$ cat src/rtl/gesture_uart_reporter_pkg.sv
// Shared frame constants, report payload and framer state for the gesture UART reporter.
package gesture_pkg;

    localparam logic [7:0] HEADER_BYTE_DEFAULT = 8'hA5;
    localparam int         FRAME_BYTES         = 3;

    typedef struct packed {
        logic [3:0] confidence;
        logic [1:0] gesture;
    } report_t;

    typedef enum logic [1:0] {
        ST_IDLE,
        ST_START,
        ST_DATA,
        ST_STOP
    } framer_state_t;

    // Byte idx of the frame for a report: header, payload, then header^payload check byte.
    function automatic logic [7:0] frame_byte(input report_t rpt, input logic [1:0] idx,
                                              input logic [7:0] header);
        logic [7:0] payload;
        payload = {rpt.confidence, 2'b00, rpt.gesture};
        case (idx)
            2'd0:    frame_byte = header;
            2'd1:    frame_byte = payload;
            default: frame_byte = header ^ payload;
        endcase
    endfunction

endpackage

$ cat src/rtl/gesture_uart_reporter_tx_byte.sv
// 8N1 byte transmitter; a load accepted on the last stop-bit cycle chains the next byte with no gap.
module uart_tx_byte
    import gesture_pkg::*;
#(
    parameter int CLKS_PER_BIT = 104
) (
    input  logic       clk,
    input  logic       rst,
    input  logic       load_i,
    input  logic [7:0] data_i,
    output logic       done_o,
    output logic       idle_o,
    output logic       tx_o,
    output logic       busy_o
);

    localparam int            TW     = (CLKS_PER_BIT > 1) ? $clog2(CLKS_PER_BIT) : 1;
    localparam logic [TW-1:0] T_LAST = TW'(CLKS_PER_BIT - 1);

    framer_state_t state_q, state_d;
    logic [TW-1:0] timer_q, timer_d;
    logic [2:0]    bit_q, bit_d;
    logic [7:0]    shift_q, shift_d;
    logic          tx_q, busy_q;
    logic          bit_end;

    assign bit_end = (timer_q == T_LAST);
    assign done_o  = (state_q == ST_STOP) && bit_end;
    assign idle_o  = (state_q == ST_IDLE);
    assign tx_o    = tx_q;
    assign busy_o  = busy_q;

    always_comb begin
        state_d = state_q;
        timer_d = timer_q + 1'b1;
        bit_d   = bit_q;
        shift_d = shift_q;
        case (state_q)
            ST_IDLE: begin
                timer_d = '0;
                bit_d   = '0;
                if (load_i) begin
                    state_d = ST_START;
                    shift_d = data_i;
                end
            end
            ST_START: begin
                if (bit_end) begin
                    state_d = ST_DATA;
                    timer_d = '0;
                end
            end
            ST_DATA: begin
                if (bit_end) begin
                    timer_d = '0;
                    bit_d   = bit_q + 3'd1;
                    if (bit_q == 3'd7) begin
                        state_d = ST_STOP;
                    end
                end
            end
            ST_STOP: begin
                if (bit_end) begin
                    timer_d = '0;
                    if (load_i) begin
                        state_d = ST_START;
                        shift_d = data_i;
                    end else begin
                        state_d = ST_IDLE;
                    end
                end
            end
            default: begin
                state_d = ST_IDLE;
                timer_d = '0;
            end
        endcase
    end

    // The line and busy flag are registered from the current state, so they trail it by one cycle.
    always_ff @(posedge clk or posedge rst) begin
        if (rst) begin
            state_q <= ST_IDLE;
            timer_q <= '0;
            bit_q   <= '0;
            shift_q <= '0;
            tx_q    <= 1'b1;
            busy_q  <= 1'b0;
        end else begin
            state_q <= state_d;
            timer_q <= timer_d;
            bit_q   <= bit_d;
            shift_q <= shift_d;
            busy_q  <= (state_q != ST_IDLE);
            case (state_q)
                ST_START: tx_q <= 1'b0;
                ST_DATA:  tx_q <= shift_q[bit_q];
                default:  tx_q <= 1'b1;
            endcase
        end
    end

endmodule

$ cat src/rtl/gesture_uart_reporter.sv
// Buffers gesture reports in a small FIFO and sends each as a 3-byte framed UART packet.
module gesture_uart_reporter
    import gesture_pkg::*;
#(
    parameter int         CLKS_PER_BIT = 104,
    parameter int         FIFO_DEPTH   = 4,
    parameter logic [7:0] HEADER_BYTE  = HEADER_BYTE_DEFAULT
) (
    input  logic                        clk,
    input  logic                        rst,
    input  logic [1:0]                  gesture,
    input  logic                        gesture_valid,
    input  logic [3:0]                  gesture_confidence,
    output logic                        uart_tx,
    output logic                        tx_busy,
    output logic [$clog2(FIFO_DEPTH):0] fifo_level,
    output logic [7:0]                  drop_count
);

    localparam int          AW        = $clog2(FIFO_DEPTH);
    localparam logic [AW:0] DEPTH     = (AW + 1)'(FIFO_DEPTH);
    localparam logic [1:0]  LAST_BYTE = 2'(FRAME_BYTES - 1);

    report_t       mem_q [FIFO_DEPTH];
    logic [AW-1:0] wr_ptr_q, rd_ptr_q;
    logic [AW:0]   level_q, level_d;
    logic [7:0]    drop_q;
    logic [1:0]    byte_idx_q, byte_idx_d;
    report_t       cur_q, load_rpt;
    logic [7:0]    load_byte;
    logic          full, empty, push, pop, drop, load, done, idle;

    // Fullness is judged on the pre-edge level, so a same-cycle pop never frees a slot.
    assign full     = (level_q == DEPTH);
    assign empty    = (level_q == '0);
    assign push     = gesture_valid && !full;
    assign drop     = gesture_valid && full;
    assign pop      = idle && !empty;
    assign level_d  = level_q + {{AW{1'b0}}, push} - {{AW{1'b0}}, pop};
    assign load_rpt = pop ? mem_q[rd_ptr_q] : cur_q;

    always_comb begin
        byte_idx_d = byte_idx_q;
        load       = 1'b0;
        if (pop) begin
            load       = 1'b1;
            byte_idx_d = 2'd0;
        end else if (done) begin
            if (byte_idx_q < LAST_BYTE) begin
                load       = 1'b1;
                byte_idx_d = byte_idx_q + 2'd1;
            end else begin
                byte_idx_d = 2'd0;
            end
        end
        load_byte = frame_byte(load_rpt, byte_idx_d, HEADER_BYTE);
    end

    always_ff @(posedge clk) begin
        if (push) begin
            mem_q[wr_ptr_q] <= {gesture_confidence, gesture};
        end
    end

    always_ff @(posedge clk or posedge rst) begin
        if (rst) begin
            wr_ptr_q   <= '0;
            rd_ptr_q   <= '0;
            level_q    <= '0;
            drop_q     <= '0;
            byte_idx_q <= '0;
            cur_q      <= '0;
        end else begin
            level_q    <= level_d;
            byte_idx_q <= byte_idx_d;
            if (push) begin
                wr_ptr_q <= wr_ptr_q + 1'b1;
            end
            if (pop) begin
                rd_ptr_q <= rd_ptr_q + 1'b1;
                cur_q    <= mem_q[rd_ptr_q];
            end
            if (drop && (drop_q != 8'hFF)) begin
                drop_q <= drop_q + 8'd1;
            end
        end
    end

    uart_tx_byte #(
        .CLKS_PER_BIT(CLKS_PER_BIT)
    ) u_tx (
        .clk    (clk),
        .rst    (rst),
        .load_i (load),
        .data_i (load_byte),
        .done_o (done),
        .idle_o (idle),
        .tx_o   (uart_tx),
        .busy_o (tx_busy)
    );

    assign fifo_level = level_q;
    assign drop_count = drop_q;

endmodule
$ cat config.mk
export PLATFORM = asap7
export DESIGN_NAME = gesture_uart_reporter
export DESIGN_NICKNAME = d
export VERILOG_FILES = /design/src/rtl/gesture_uart_reporter_pkg.sv /design/src/rtl/gesture_uart_reporter_tx_byte.sv /design/src/rtl/gesture_uart_reporter.sv
export SDC_FILE = /design/constraint.sdc
export NUM_CORES = 1
export LEC_CHECK = 0
export ABC_CLOCK_PERIOD_IN_PS = 200
export BUFFER_PORTS_ARGS = -buffer_cell BUFx2_ASAP7_75t_R
export CAP_MARGIN = 0
export CELL_PAD_IN_SITES_DETAIL_PLACEMENT = 0
export CELL_PAD_IN_SITES_GLOBAL_PLACEMENT = 1
export CORE_ASPECT_RATIO = 1.75
export CORE_MARGIN = 1.5
export CORE_UTILIZATION = 45
export CORNER = BC
export CTS_CLUSTER_SIZE = 14
export DETAILED_ROUTE_END_ITERATION = 12
export PLACE_DENSITY = 0.77
export SLEW_MARGIN = 30
export SYNTH_ARGS = -nofsm -noshare
export SYNTH_HDL_FRONTEND = slang
export SYNTH_SLANG_ARGS = --single-unit
$ cat constraint.sdc
# times in ps, capacitances in fF
create_clock -name clk -period 200 [get_ports clk]
set_input_delay 10 -clock clk [delete_from_list [all_inputs] [get_ports clk]]
set_output_delay 10 -clock clk [all_outputs]
set_load 2 [all_outputs]
==> results.md, run 1 <==
- The root buffer selected by CTS is BUFx4_ASAP7_75t_R.
- For hold timing, the worst endpoint is mem_q[2][4].
- In the routed design, unresolved DRC markers number 0.
- The type of destination of the critical path is a flip-flop.
- The data arrival time of the critical path is 231 ps.
- After synthesis, the largest family of logic cells by area is simple AND/OR/NAND/NOR gates.
- The final cell count without fillers is 555.
- The vias per cell is 5.89.
- The start-to-end type of the worst setup path is flip-flop to flip-flop.
- Sequential elements use ~48% of the synthesized area.
- After clock tree synthesis, the clock-pin slew on the worst setup and hold paths is 16 ps.
- The maximum clock insertion buffer count is 2.
- Of all nets on the critical path, the largest fanout is 3.
- The worst setup path is launched from a flip-flop.
- Ranked by instance count, the synthesized netlist is headed by INVx1_ASAP7_75t_R (60), DFFASRHQNx1_ASAP7_75t_R (44), AO21x1_ASAP7_75t_R (36).
- In the post-synthesis netlist, the cell with the most instances is INVx1_ASAP7_75t_R.
- Headroom to the max-slew limit came out at 67.5%.
- Routability-driven placement finished with a final weighted congestion of 0.532.
- The share of synthesized cell area in and, or, nand and nor gates is 19.2%.
- The peak ir drop on the vdd network is 7.36 mV.
- The number of instances in the placed design is 521.
- The height of the chip is 16.9 um.
- The total design power is 1.79 mW.
- For this run, the number of Yosys warnings is 1.
- The total inserted antenna cells is 0.
- Summing the areas of all compound-gate instances in the mapped netlist gives between 10% and 20% of the synthesized area.
- Sorting the synthesized cells by area gives the leading types as DFFASRHQNx1_ASAP7_75t_R (34%), DFFHQNx1_ASAP7_75t_R (14%), AO21x1_ASAP7_75t_R (6.4%).
- For the pin with the worst max-slew slack, the measured transition is 104 ps.
- The synthesized netlist cell count is about 360.
- The hold violation count in the final report came to 0.
- The hold path startpoint is gesture_confidence[2].
- The global-route wire length before repair is ~1400 um.
- Counting every sink on the clock net gives 68.
- The floorplan die width is 10.9 um.
- The number of buffers created by CTS is 9.
- The synthesized netlist devotes 6.48% of its cell area to XOR and XNOR gates.
- The count of maximum capacitance violations is 0.
- After detailed routing, the average wire length per cell comes to 1.56 um.
- The min-delay analysis places its worst path in the category input pin to flip-flop.
- Summed over all cells, the static leakage comes to 32.6 nW.
- Summing the areas of all fa, ha and maj instances in the mapped netlist gives 0.412% of the synthesized area.
- Synthesis inferred about 70 register bits.
- The number of fill cells in the layout is 593.
- The number of global-route vias before repair came to 3,137.
- The netlist area before placement is just under 50 um2.
- The clock latency of the later-clocked register in the worst-skew pair is 46 ps.
- The core footprint is 106 um2.
- Of all cell types, the one taking the most synthesized area is DFFASRHQNx1_ASAP7_75t_R.
- The detailed router finished its first iteration with 62 violations.
- The netlist uses 35 different library cells.
- The number of antenna-violating nets in the routed design is 0.
- The prevailing post-synth register cell is DFFASRHQNx1_ASAP7_75t_R.
- Static timing analysis puts the maximum clock frequency at ~5.1 GHz.
- Global routing used 5.91% of the available tracks.
- Hold timing on the final database bottoms out at a slack of 2.63 ps.
- The run finished with clean final reports.
- The average cell area after synthesis is 0.139 um2.
- The half-perimeter wire length after detailed placement is 626 um.
- The final critical path takes up 98.8% of the cycle.
- The pin count of the biggest net entering global routing is 45.
- The total I/O pin count is 22.
- The endpoint of the worst-slack reg-to-reg timing path is fifo_level[2].
- The first detailed-routing pass ran for 2 iterations.
- The total vias in the final route is 3,271.
- The startpoint of the worst-slack reg-to-reg timing path is fifo_level[1].
- The post-synthesis to final-layout area growth is 19.6%.
- The floorplan row count is 50.
- The power density over the cells is around 30,000 nW/um2.
- After the last flow step, the layout net total stands at 460.
- The number of endpoints failing setup at the final stage is 0.
- The top cell type by area accounts for roughly 34% of the synthesized area.
- CTS built an H-tree with a depth of 3.
- The fraction of registers with async set or reset after synthesis is 64.7%.
- The overall die area is roughly 180 um2.
- The worst reg-to-reg setup slack is 2 ps.
- The clock period could shrink to 198 ps.
- TritonCTS built the clock tree.
- The data required time of the worst path is 233 ps.
- Setup repair after global routing could not meet its margin everywhere.
- The total of buffers placed on input and output ports is 21.
- After global routing the overflow that remains totals 0.
- The initial core utilization is 46.5%.
- Summed over all layers, the routed wires come to 866 um.
- The number of cells on the worst reg-to-reg path is 7.
- On the final layout, the worst clock skew is 3.13 ps.
- The post-route netlist has roughly a third of its cells at a drive strength greater than 1.
- The max-slew violation total from the final report was 0.
- The number of instances on the worst hold path is 4.
-- registers in the layout (all words and copies together), names as in the netlist --
register and count:
byte_idx_q 2, cur_q 6, drop_count 8, fifo_level 3
mem_q 24, rd_ptr_q 2, u_tx.bit_q 3, u_tx.busy_o 1
u_tx.shift_q 7, u_tx.state_q 2, u_tx.timer_q 7, u_tx.tx_o 1
wr_ptr_q 2
-- cells by family (layout without fill, tap and decap cells) --
kind of cell	after synthesis	after routing
simple gates	103	103
fa+ha+maj	1	1
xor+xnor	20	20
other cells	1	44
flops	68	68
compound gates	84	84
buf+inv	78	135
-- cell type report --
type / count / area (um2) / area share [%]
Inverter: 60 / 2.62 / 4.43
Multi-Input combinational cell: 208 / 21.7 / 36.6
Tie cell: 44 / 1.92 / 3.25
Timing Repair Buffer: 59 / 4.69 / 7.93
Clock buffer: 15 / 1.63 / 2.76
Clock inverter: 1 / 0.0729 / 0.123
Tap cell: 100 / 2.92 / 4.92
Sequential cell: 68 / 23.7 / 40.0
-- per-layer routing --
| layer | track usage [%] | part of all wire, % | wire length (um) | up-vias |
|---|---|---|---|---|
| M1 | - | - | - | 1317 |
| M2 | 10.6 | 35 | 303 | 1838 |
| M3 | 13.8 | 58 | 498 | 92 |
| M4 | 1.82 | 4.4 | 38 | 24 |
| M5 | 2.18 | 3.0 | 26 | 0 |
| M6 | 0 | 0 | 0 | 0 |
| M7 | 0 | 0 | 0 | - |
-- how the worst max path moves through the flow --
stage,start,end,slack (ps)
finish,fifo_level[1],fifo_level[2],2
global route,fifo_level[1],fifo_level[2],-3
CTS,fifo_level[1],fifo_level[2],0.2
detailed placement,fifo_level[1],fifo_level[2],-1
global placement,fifo_level[1],fifo_level[2],1
floorplan,fifo_level[1],fifo_level[2],-18
-- worst max-delay path: stages, from the launching register on --
cell                     delay, ps
DFFASRHQNx1_ASAP7_75t_R         48
NAND2x1_ASAP7_75t_R             17
OA21x2_ASAP7_75t_R              20
XNOR2x2_ASAP7_75t_R             24
NOR2x2_ASAP7_75t_R              10
FAx1_ASAP7_75t_R                17
XNOR2x2_ASAP7_75t_R             28
XNOR2x2_ASAP7_75t_R             20
-- stage by stage --
stage	util [%]	worst slack [ps]	setup TNS, ps	area (um2)
after detailed placement	52.7	-1.22	-1.22	56.1
after global placement	52.7	1.36	0	56.1
after CTS	55.4	0.213	0	58.9
after floorplan	-	-17.7	-17.7	51.4
after global routing	55.6	-3.39	-3.39	59.2
final	55.6	2.31	0	59.2
-- placed cells by master, fill, tap and decap left out, types with 12 or more instances in the layout --
master                   synthesis  layout
AND3x1_ASAP7_75t_R              29      29
AND2x2_ASAP7_75t_R              12      12
OA211x2_ASAP7_75t_R             20      20
BUFx2_ASAP7_75t_R               14      37
DFFHQNx1_ASAP7_75t_R            24      24
AO21x1_ASAP7_75t_R              36      36
OR3x1_ASAP7_75t_R               17      17
XNOR2x2_ASAP7_75t_R             16      16
TIEHIx1_ASAP7_75t_R              1      44
INVx1_ASAP7_75t_R               60      60
NAND2x1_ASAP7_75t_R             24      24
BUFx3_ASAP7_75t_R                1      24
DFFASRHQNx1_ASAP7_75t_R         44      44
-- what timing repair did --
action                                  in CTS  in global routing
gates resized for setup                      0                  1
hold endpoints to repair                    67                  3
hold buffers                                13                  2
pin swaps                                    1                  3
endpoints found under the setup margin       1                  1
setup buffers                                2                  1
-- power breakdown --
part	internal, mW	leakage (nW)	switching, mW	total, mW
clock	0.192	1.31	0.178	0.370
sequential	0.660	8.70	0.0917	0.752
combinational	0.350	22.6	0.313	0.663
total	1.20	32.6	0.583	1.78
No activity file was read; power rests on OpenSTA's default activity.
==> run 2, diff against run 1 <==
--- a/config.mk
+++ b/config.mk
@@ -5,6 +5,7 @@
 export SDC_FILE = /design/constraint.sdc
 export NUM_CORES = 1
 export LEC_CHECK = 0
+export ABC_AREA = 1
 export ABC_CLOCK_PERIOD_IN_PS = 200
 export BUFFER_PORTS_ARGS = -buffer_cell BUFx2_ASAP7_75t_R
 export CAP_MARGIN = 0
==> run 2 against run 1 <==
  * The flow now finishes with violations (setup timing)
  * Total power is 6.3% lower
  * Design area grew 7.0%
  * Synthesized area up 3.8%
  * Wire length is 0.12% higher
  * Sequential share of layout area shrank 2.6 points
  * Clock power shrank 9.2%
  * Largest cell class is now multi-input combinational cells
  * Largest power group unchanged
==> results.md, run 2 <==
- The post-route cell area was 63.3 um2 (was 59.2 um2).
- The shortest clock period the worst path allows after layout is 208 ps (was 198 ps).
- The global-route wire length before repair is 1450 um (was 1420 um).
- The total placed instance area is 60.1 um2 (was 56.1 um2).
- The average cell area after synthesis came to 0.139 um2 (about the same).
- The global-route usage over all layers is 5.90% (was 5.91%).
- The worst clock skew is 2.93 ps (was 3.13 ps).
- The total negative slack came to -7.86 ps (was 0 ps).
- The total vias in the final route is 3,284 (was 3,271).
- The floorplan row count is 51 (was 50).
- The root buffer selected by CTS is BUFx4_ASAP7_75t_R (unchanged).
- The number of instances on the worst hold path was 4 (unchanged).
- The maximum clock insertion buffer count is 2 (unchanged).
- The total of buffers placed on input and output ports is 21 (unchanged).
- The number of buffers created by CTS is 9 (unchanged).
- The synthesized netlist cell count is 369 (was 355).
- The data arrival time of the critical path is 242 ps (was 231 ps).
- The class of the worst hold path is input pin to flip-flop (unchanged).
- The proportion of layout cells with a drive suffix above 1 is 32.3% (about the same).
- The overall die area is 190 um2 (was 184 um2).
- The worst-case headroom to the max-slew limit was 73.2% (was 67.5%).
- The smallest hold slack was 3.27 ps (was 2.63 ps).
- The post-synthesis to final-layout area growth is 23.3% (was 19.6%).
- The final RePlAce weighted congestion is 0.551 (was 0.532).
- The number of instances in the placed design is 560 (was 521).
- The top register by number of flip-flops is mem_q (unchanged).
- The number of flip-flops in the largest register came to 24 (unchanged).
- The worst reg2reg path depth came to 7 (unchanged).
- The number of global-route vias before repair is 3,260 (was 3,137).
- The power density over the cells is 26,400 nW/um2 (was 30,100 nW/um2).
- The routed wire length per instance is 1.46 um (was 1.56 um).
- The netlist area before placement is 51.4 um2 (was 49.5 um2).
- The part of the cycle the worst path needs is 104% (was 98.8%).
- The adder-cell share of the synthesized area is 0.397% (was 0.412%).
- The count of maximum capacitance violations is 0 (unchanged).
- The total design power was 1.67 mW (was 1.79 mW).
- Commonest cells after routing, fill and taps aside: INVx1_ASAP7_75t_R (54), NAND2x1_ASAP7_75t_R (50), DFFASRHQNx1_ASAP7_75t_R (44), TIEHIx1_ASAP7_75t_R (44), NOR2x1_ASAP7_75t_R (38) (was INVx1_ASAP7_75t_R (60), DFFASRHQNx1_ASAP7_75t_R (44), TIEHIx1_ASAP7_75t_R (44)).
- The initial core utilization is 46.4% (was 46.5%).
- The count of cell instances traversed by the critical path was 7 (unchanged).
- The slew at the pin closest to its max-slew limit was 85.7 ps (was 104 ps).
- The final cell count without fillers was 595 (was 555).
- The vias per cell came to 5.52 (was 5.89).
- The cell accounting for the most synthesized area is DFFASRHQNx1_ASAP7_75t_R (unchanged).
- The prevailing post-synth register cell is DFFASRHQNx1_ASAP7_75t_R (unchanged).
- The number of endpoints failing setup at the final stage was 1 (was 0).
- The number of antenna-violating nets in the routed design was 0 (unchanged).
- The post-placement setup slack was -9.61 ps (was -1.22 ps).
- The maximum frequency from static timing analysis is 4.81 GHz (was 5.06 GHz).
- The starting DRC count in detailed routing was 41 (was 62).
- Synth area leaders: DFFASRHQNx1_ASAP7_75t_R (32%), DFFHQNx1_ASAP7_75t_R (14%), NAND2x1_ASAP7_75t_R (9.0%) (was DFFASRHQNx1_ASAP7_75t_R (34%), DFFHQNx1_ASAP7_75t_R (14%), AO21x1_ASAP7_75t_R (6.4%)).
- The fraction of synthesized cell area in xor and xnor cells is 4.68% (was 6.48%).
- The complex-gate fraction of the synthesized area is 19.5% (was 17.6%).
- The setup slack of the critical path after layout is -7.86 ps (was 2.31 ps).
- The total I/O pin count is 22 (unchanged).
- The max-slew violation total from the final report is 0 (unchanged).
- The critical path's slowest cell was DFFASRHQNx1_ASAP7_75t_R (unchanged).
- The sequential element share of the synthesized area came to 46.1% (was 47.8%).
- Outcome: finished with violations (was finished, final reports clean).
- The clock tree from TritonCTS is done (unchanged).
- The cell occurring most often along the worst timing path was XOR2x2_ASAP7_75t_R (was XNOR2x2_ASAP7_75t_R).
- The number of unique standard cell types used by synthesis is 30 (was 35).
- The final cell utilization of the core is 57.2% (was 55.6%).
- The flip-flop and latch count after synthesis was 68 (unchanged).
- The half-perimeter wire length after detailed placement is 669 um (was 626 um).
- The clock latency of the later-clocked register in the worst-skew pair was 47 ps (was 46 ps).
- Cell-by-cell listing of the critical path: NAND2x1, OA21x2, XOR2x2, NOR2x1, FAx1, XOR2x2, XOR2x2 (was NAND2x1, OA21x2, XNOR2x2, NOR2x2, FAx1, XNOR2x2, XNOR2x2).
- The fraction of registers with async set or reset after synthesis came to 64.7% (unchanged).
- The total number of clock tree sinks is 68 (unchanged).
- The pin count of the biggest net entering global routing was 45 (unchanged).
- The peak ir drop on the vdd network is 5.88 mV (was 7.36 mV).
- The clock transition at the registers of the reported paths is 18 ps (was 16 ps).
- The count of unresolved DRC violations after routing is 0 (unchanged).
- The final reports fail on setup timing.
- Top post-synthesis cells by count: INVx1_ASAP7_75t_R (53), NAND2x1_ASAP7_75t_R (53), DFFASRHQNx1_ASAP7_75t_R (44) (was INVx1_ASAP7_75t_R (60), DFFASRHQNx1_ASAP7_75t_R (44), AO21x1_ASAP7_75t_R (36)).
- The data required time of the worst path is 234 ps (was 233 ps).
- The share of synthesized cell area in and, or, nand and nor gates is 21.5% (was 19.2%).
- The worst path buffer plus inverter count is 0 (unchanged).
- The detailed-route wire length is 867 um (was 866 um).
- The type of destination of the critical path was a flip-flop (unchanged).
- The core footprint is 111 um2 (was 106 um2).
- The startpoint kind of the worst setup timing path is a flip-flop (unchanged).
- Setup repair after global routing missed its margin: yes (unchanged).
- The hold violation count in the final report came to 0 (unchanged).
- The largest fanout of any net on the critical path is 2 (was 3).
- The number of nets in the layout is 498 (was 460).
- The main combinational cell family by area after synthesis is simple AND/OR/NAND/NOR gates (unchanged).
- The count of H-tree levels built during CTS is 3 (unchanged).
- The area share of the largest cell type after synthesis was 32.5% (was 33.7%).
- The most common cell after layout, fill and taps aside is INVx1_ASAP7_75t_R (unchanged).
- The start-to-end type of the worst setup path is flip-flop to flip-flop (unchanged).
- The floorplan die width is 11.1 um (was 10.9 um).
- The longest individual stage delay on the worst path is 47 ps (was 48 ps).
- The total congestion overflow is 0 (unchanged).
- The category of cells accounting for the largest share of critical-path delay is XOR/XNOR gates (unchanged).
- The reported leakage power is 37.5 nW (was 32.6 nW).
- The total number of yosys warnings came to 1 (unchanged).
- The detailed-router iteration count before antenna repair is 3 (was 2).
- The height of the chip is 17.1 um (was 16.9 um).
- The total inserted antenna cells is 0 (unchanged).
==> run 2: kinds of logic after synthesis <==
group,Yosys count
compound gates,97
simple gates,118
flops,68
buf+inv,69
other cells,1
xor+xnor,15
fa+ha+maj,1
==> run 2: layout make-up <==
type                    instances  area, um2
clock buffers                  12       1.22
clock inverters                 4      0.292
fillers                       617       47.5
inverters                      59       2.76
multi-input cells             231       23.9
flip-flops and latches         68       23.7
well taps                     102       2.97
tie cells                      44       1.92
repair buffers                 75       6.62
==> run 2: power by group <==
part	leakage (nW)	internal, mW	total [mW]	switching, mW
Combinational	27.8	0.335	0.606	0.272
Clock	1.10	0.148	0.336	0.188
Sequential	8.56	0.648	0.731	0.0827
==> run 2: per-layer routing <==
metal	up-vias	wire (um)	global-route usage, %
M2	1822	293	10.2
M6	0	0	0
M7	-	0	0
M3	81	512	14.1
M4	29	32	1.58
M5	2	29	2.31
M1	1350	-	-
==> run 2: worst paths after layout <==
kind                                  startpoint              end  slack [ps]
min                        gesture_confidence[0]      mem_q[2][2]           3
max                                fifo_level[0]    fifo_level[2]          -8
max reg2reg                        fifo_level[0]    fifo_level[2]          -8
min in group asynchronous                    rst  u_tx.timer_q[4]           7
max in group asynchronous                    rst        u_tx.tx_o         162
min reg2reg                        drop_count[7]    drop_count[7]          42
==> run 2: worst reg2reg max path, stage delays in order (launching register included) <==
cell	delay, ps
DFFASRHQNx1_ASAP7_75t_R	47
NAND2x1_ASAP7_75t_R	14
OA21x2_ASAP7_75t_R	23
XOR2x2_ASAP7_75t_R	29
NOR2x1_ASAP7_75t_R	11
FAx1_ASAP7_75t_R	20
XOR2x2_ASAP7_75t_R	29
XOR2x2_ASAP7_75t_R	23
==> run 2: timing repair <==
| action | CTS | global route |
|---|---|---|
| resized for setup | 1 | 3 |
| hold buffers | 15 | 0 |
| endpoints found under the hold margin | 69 | 0 |
| pin swaps | 5 | 5 |
| setup endpoints to repair | 1 | 9 |
| setup buffers | 1 | 3 |
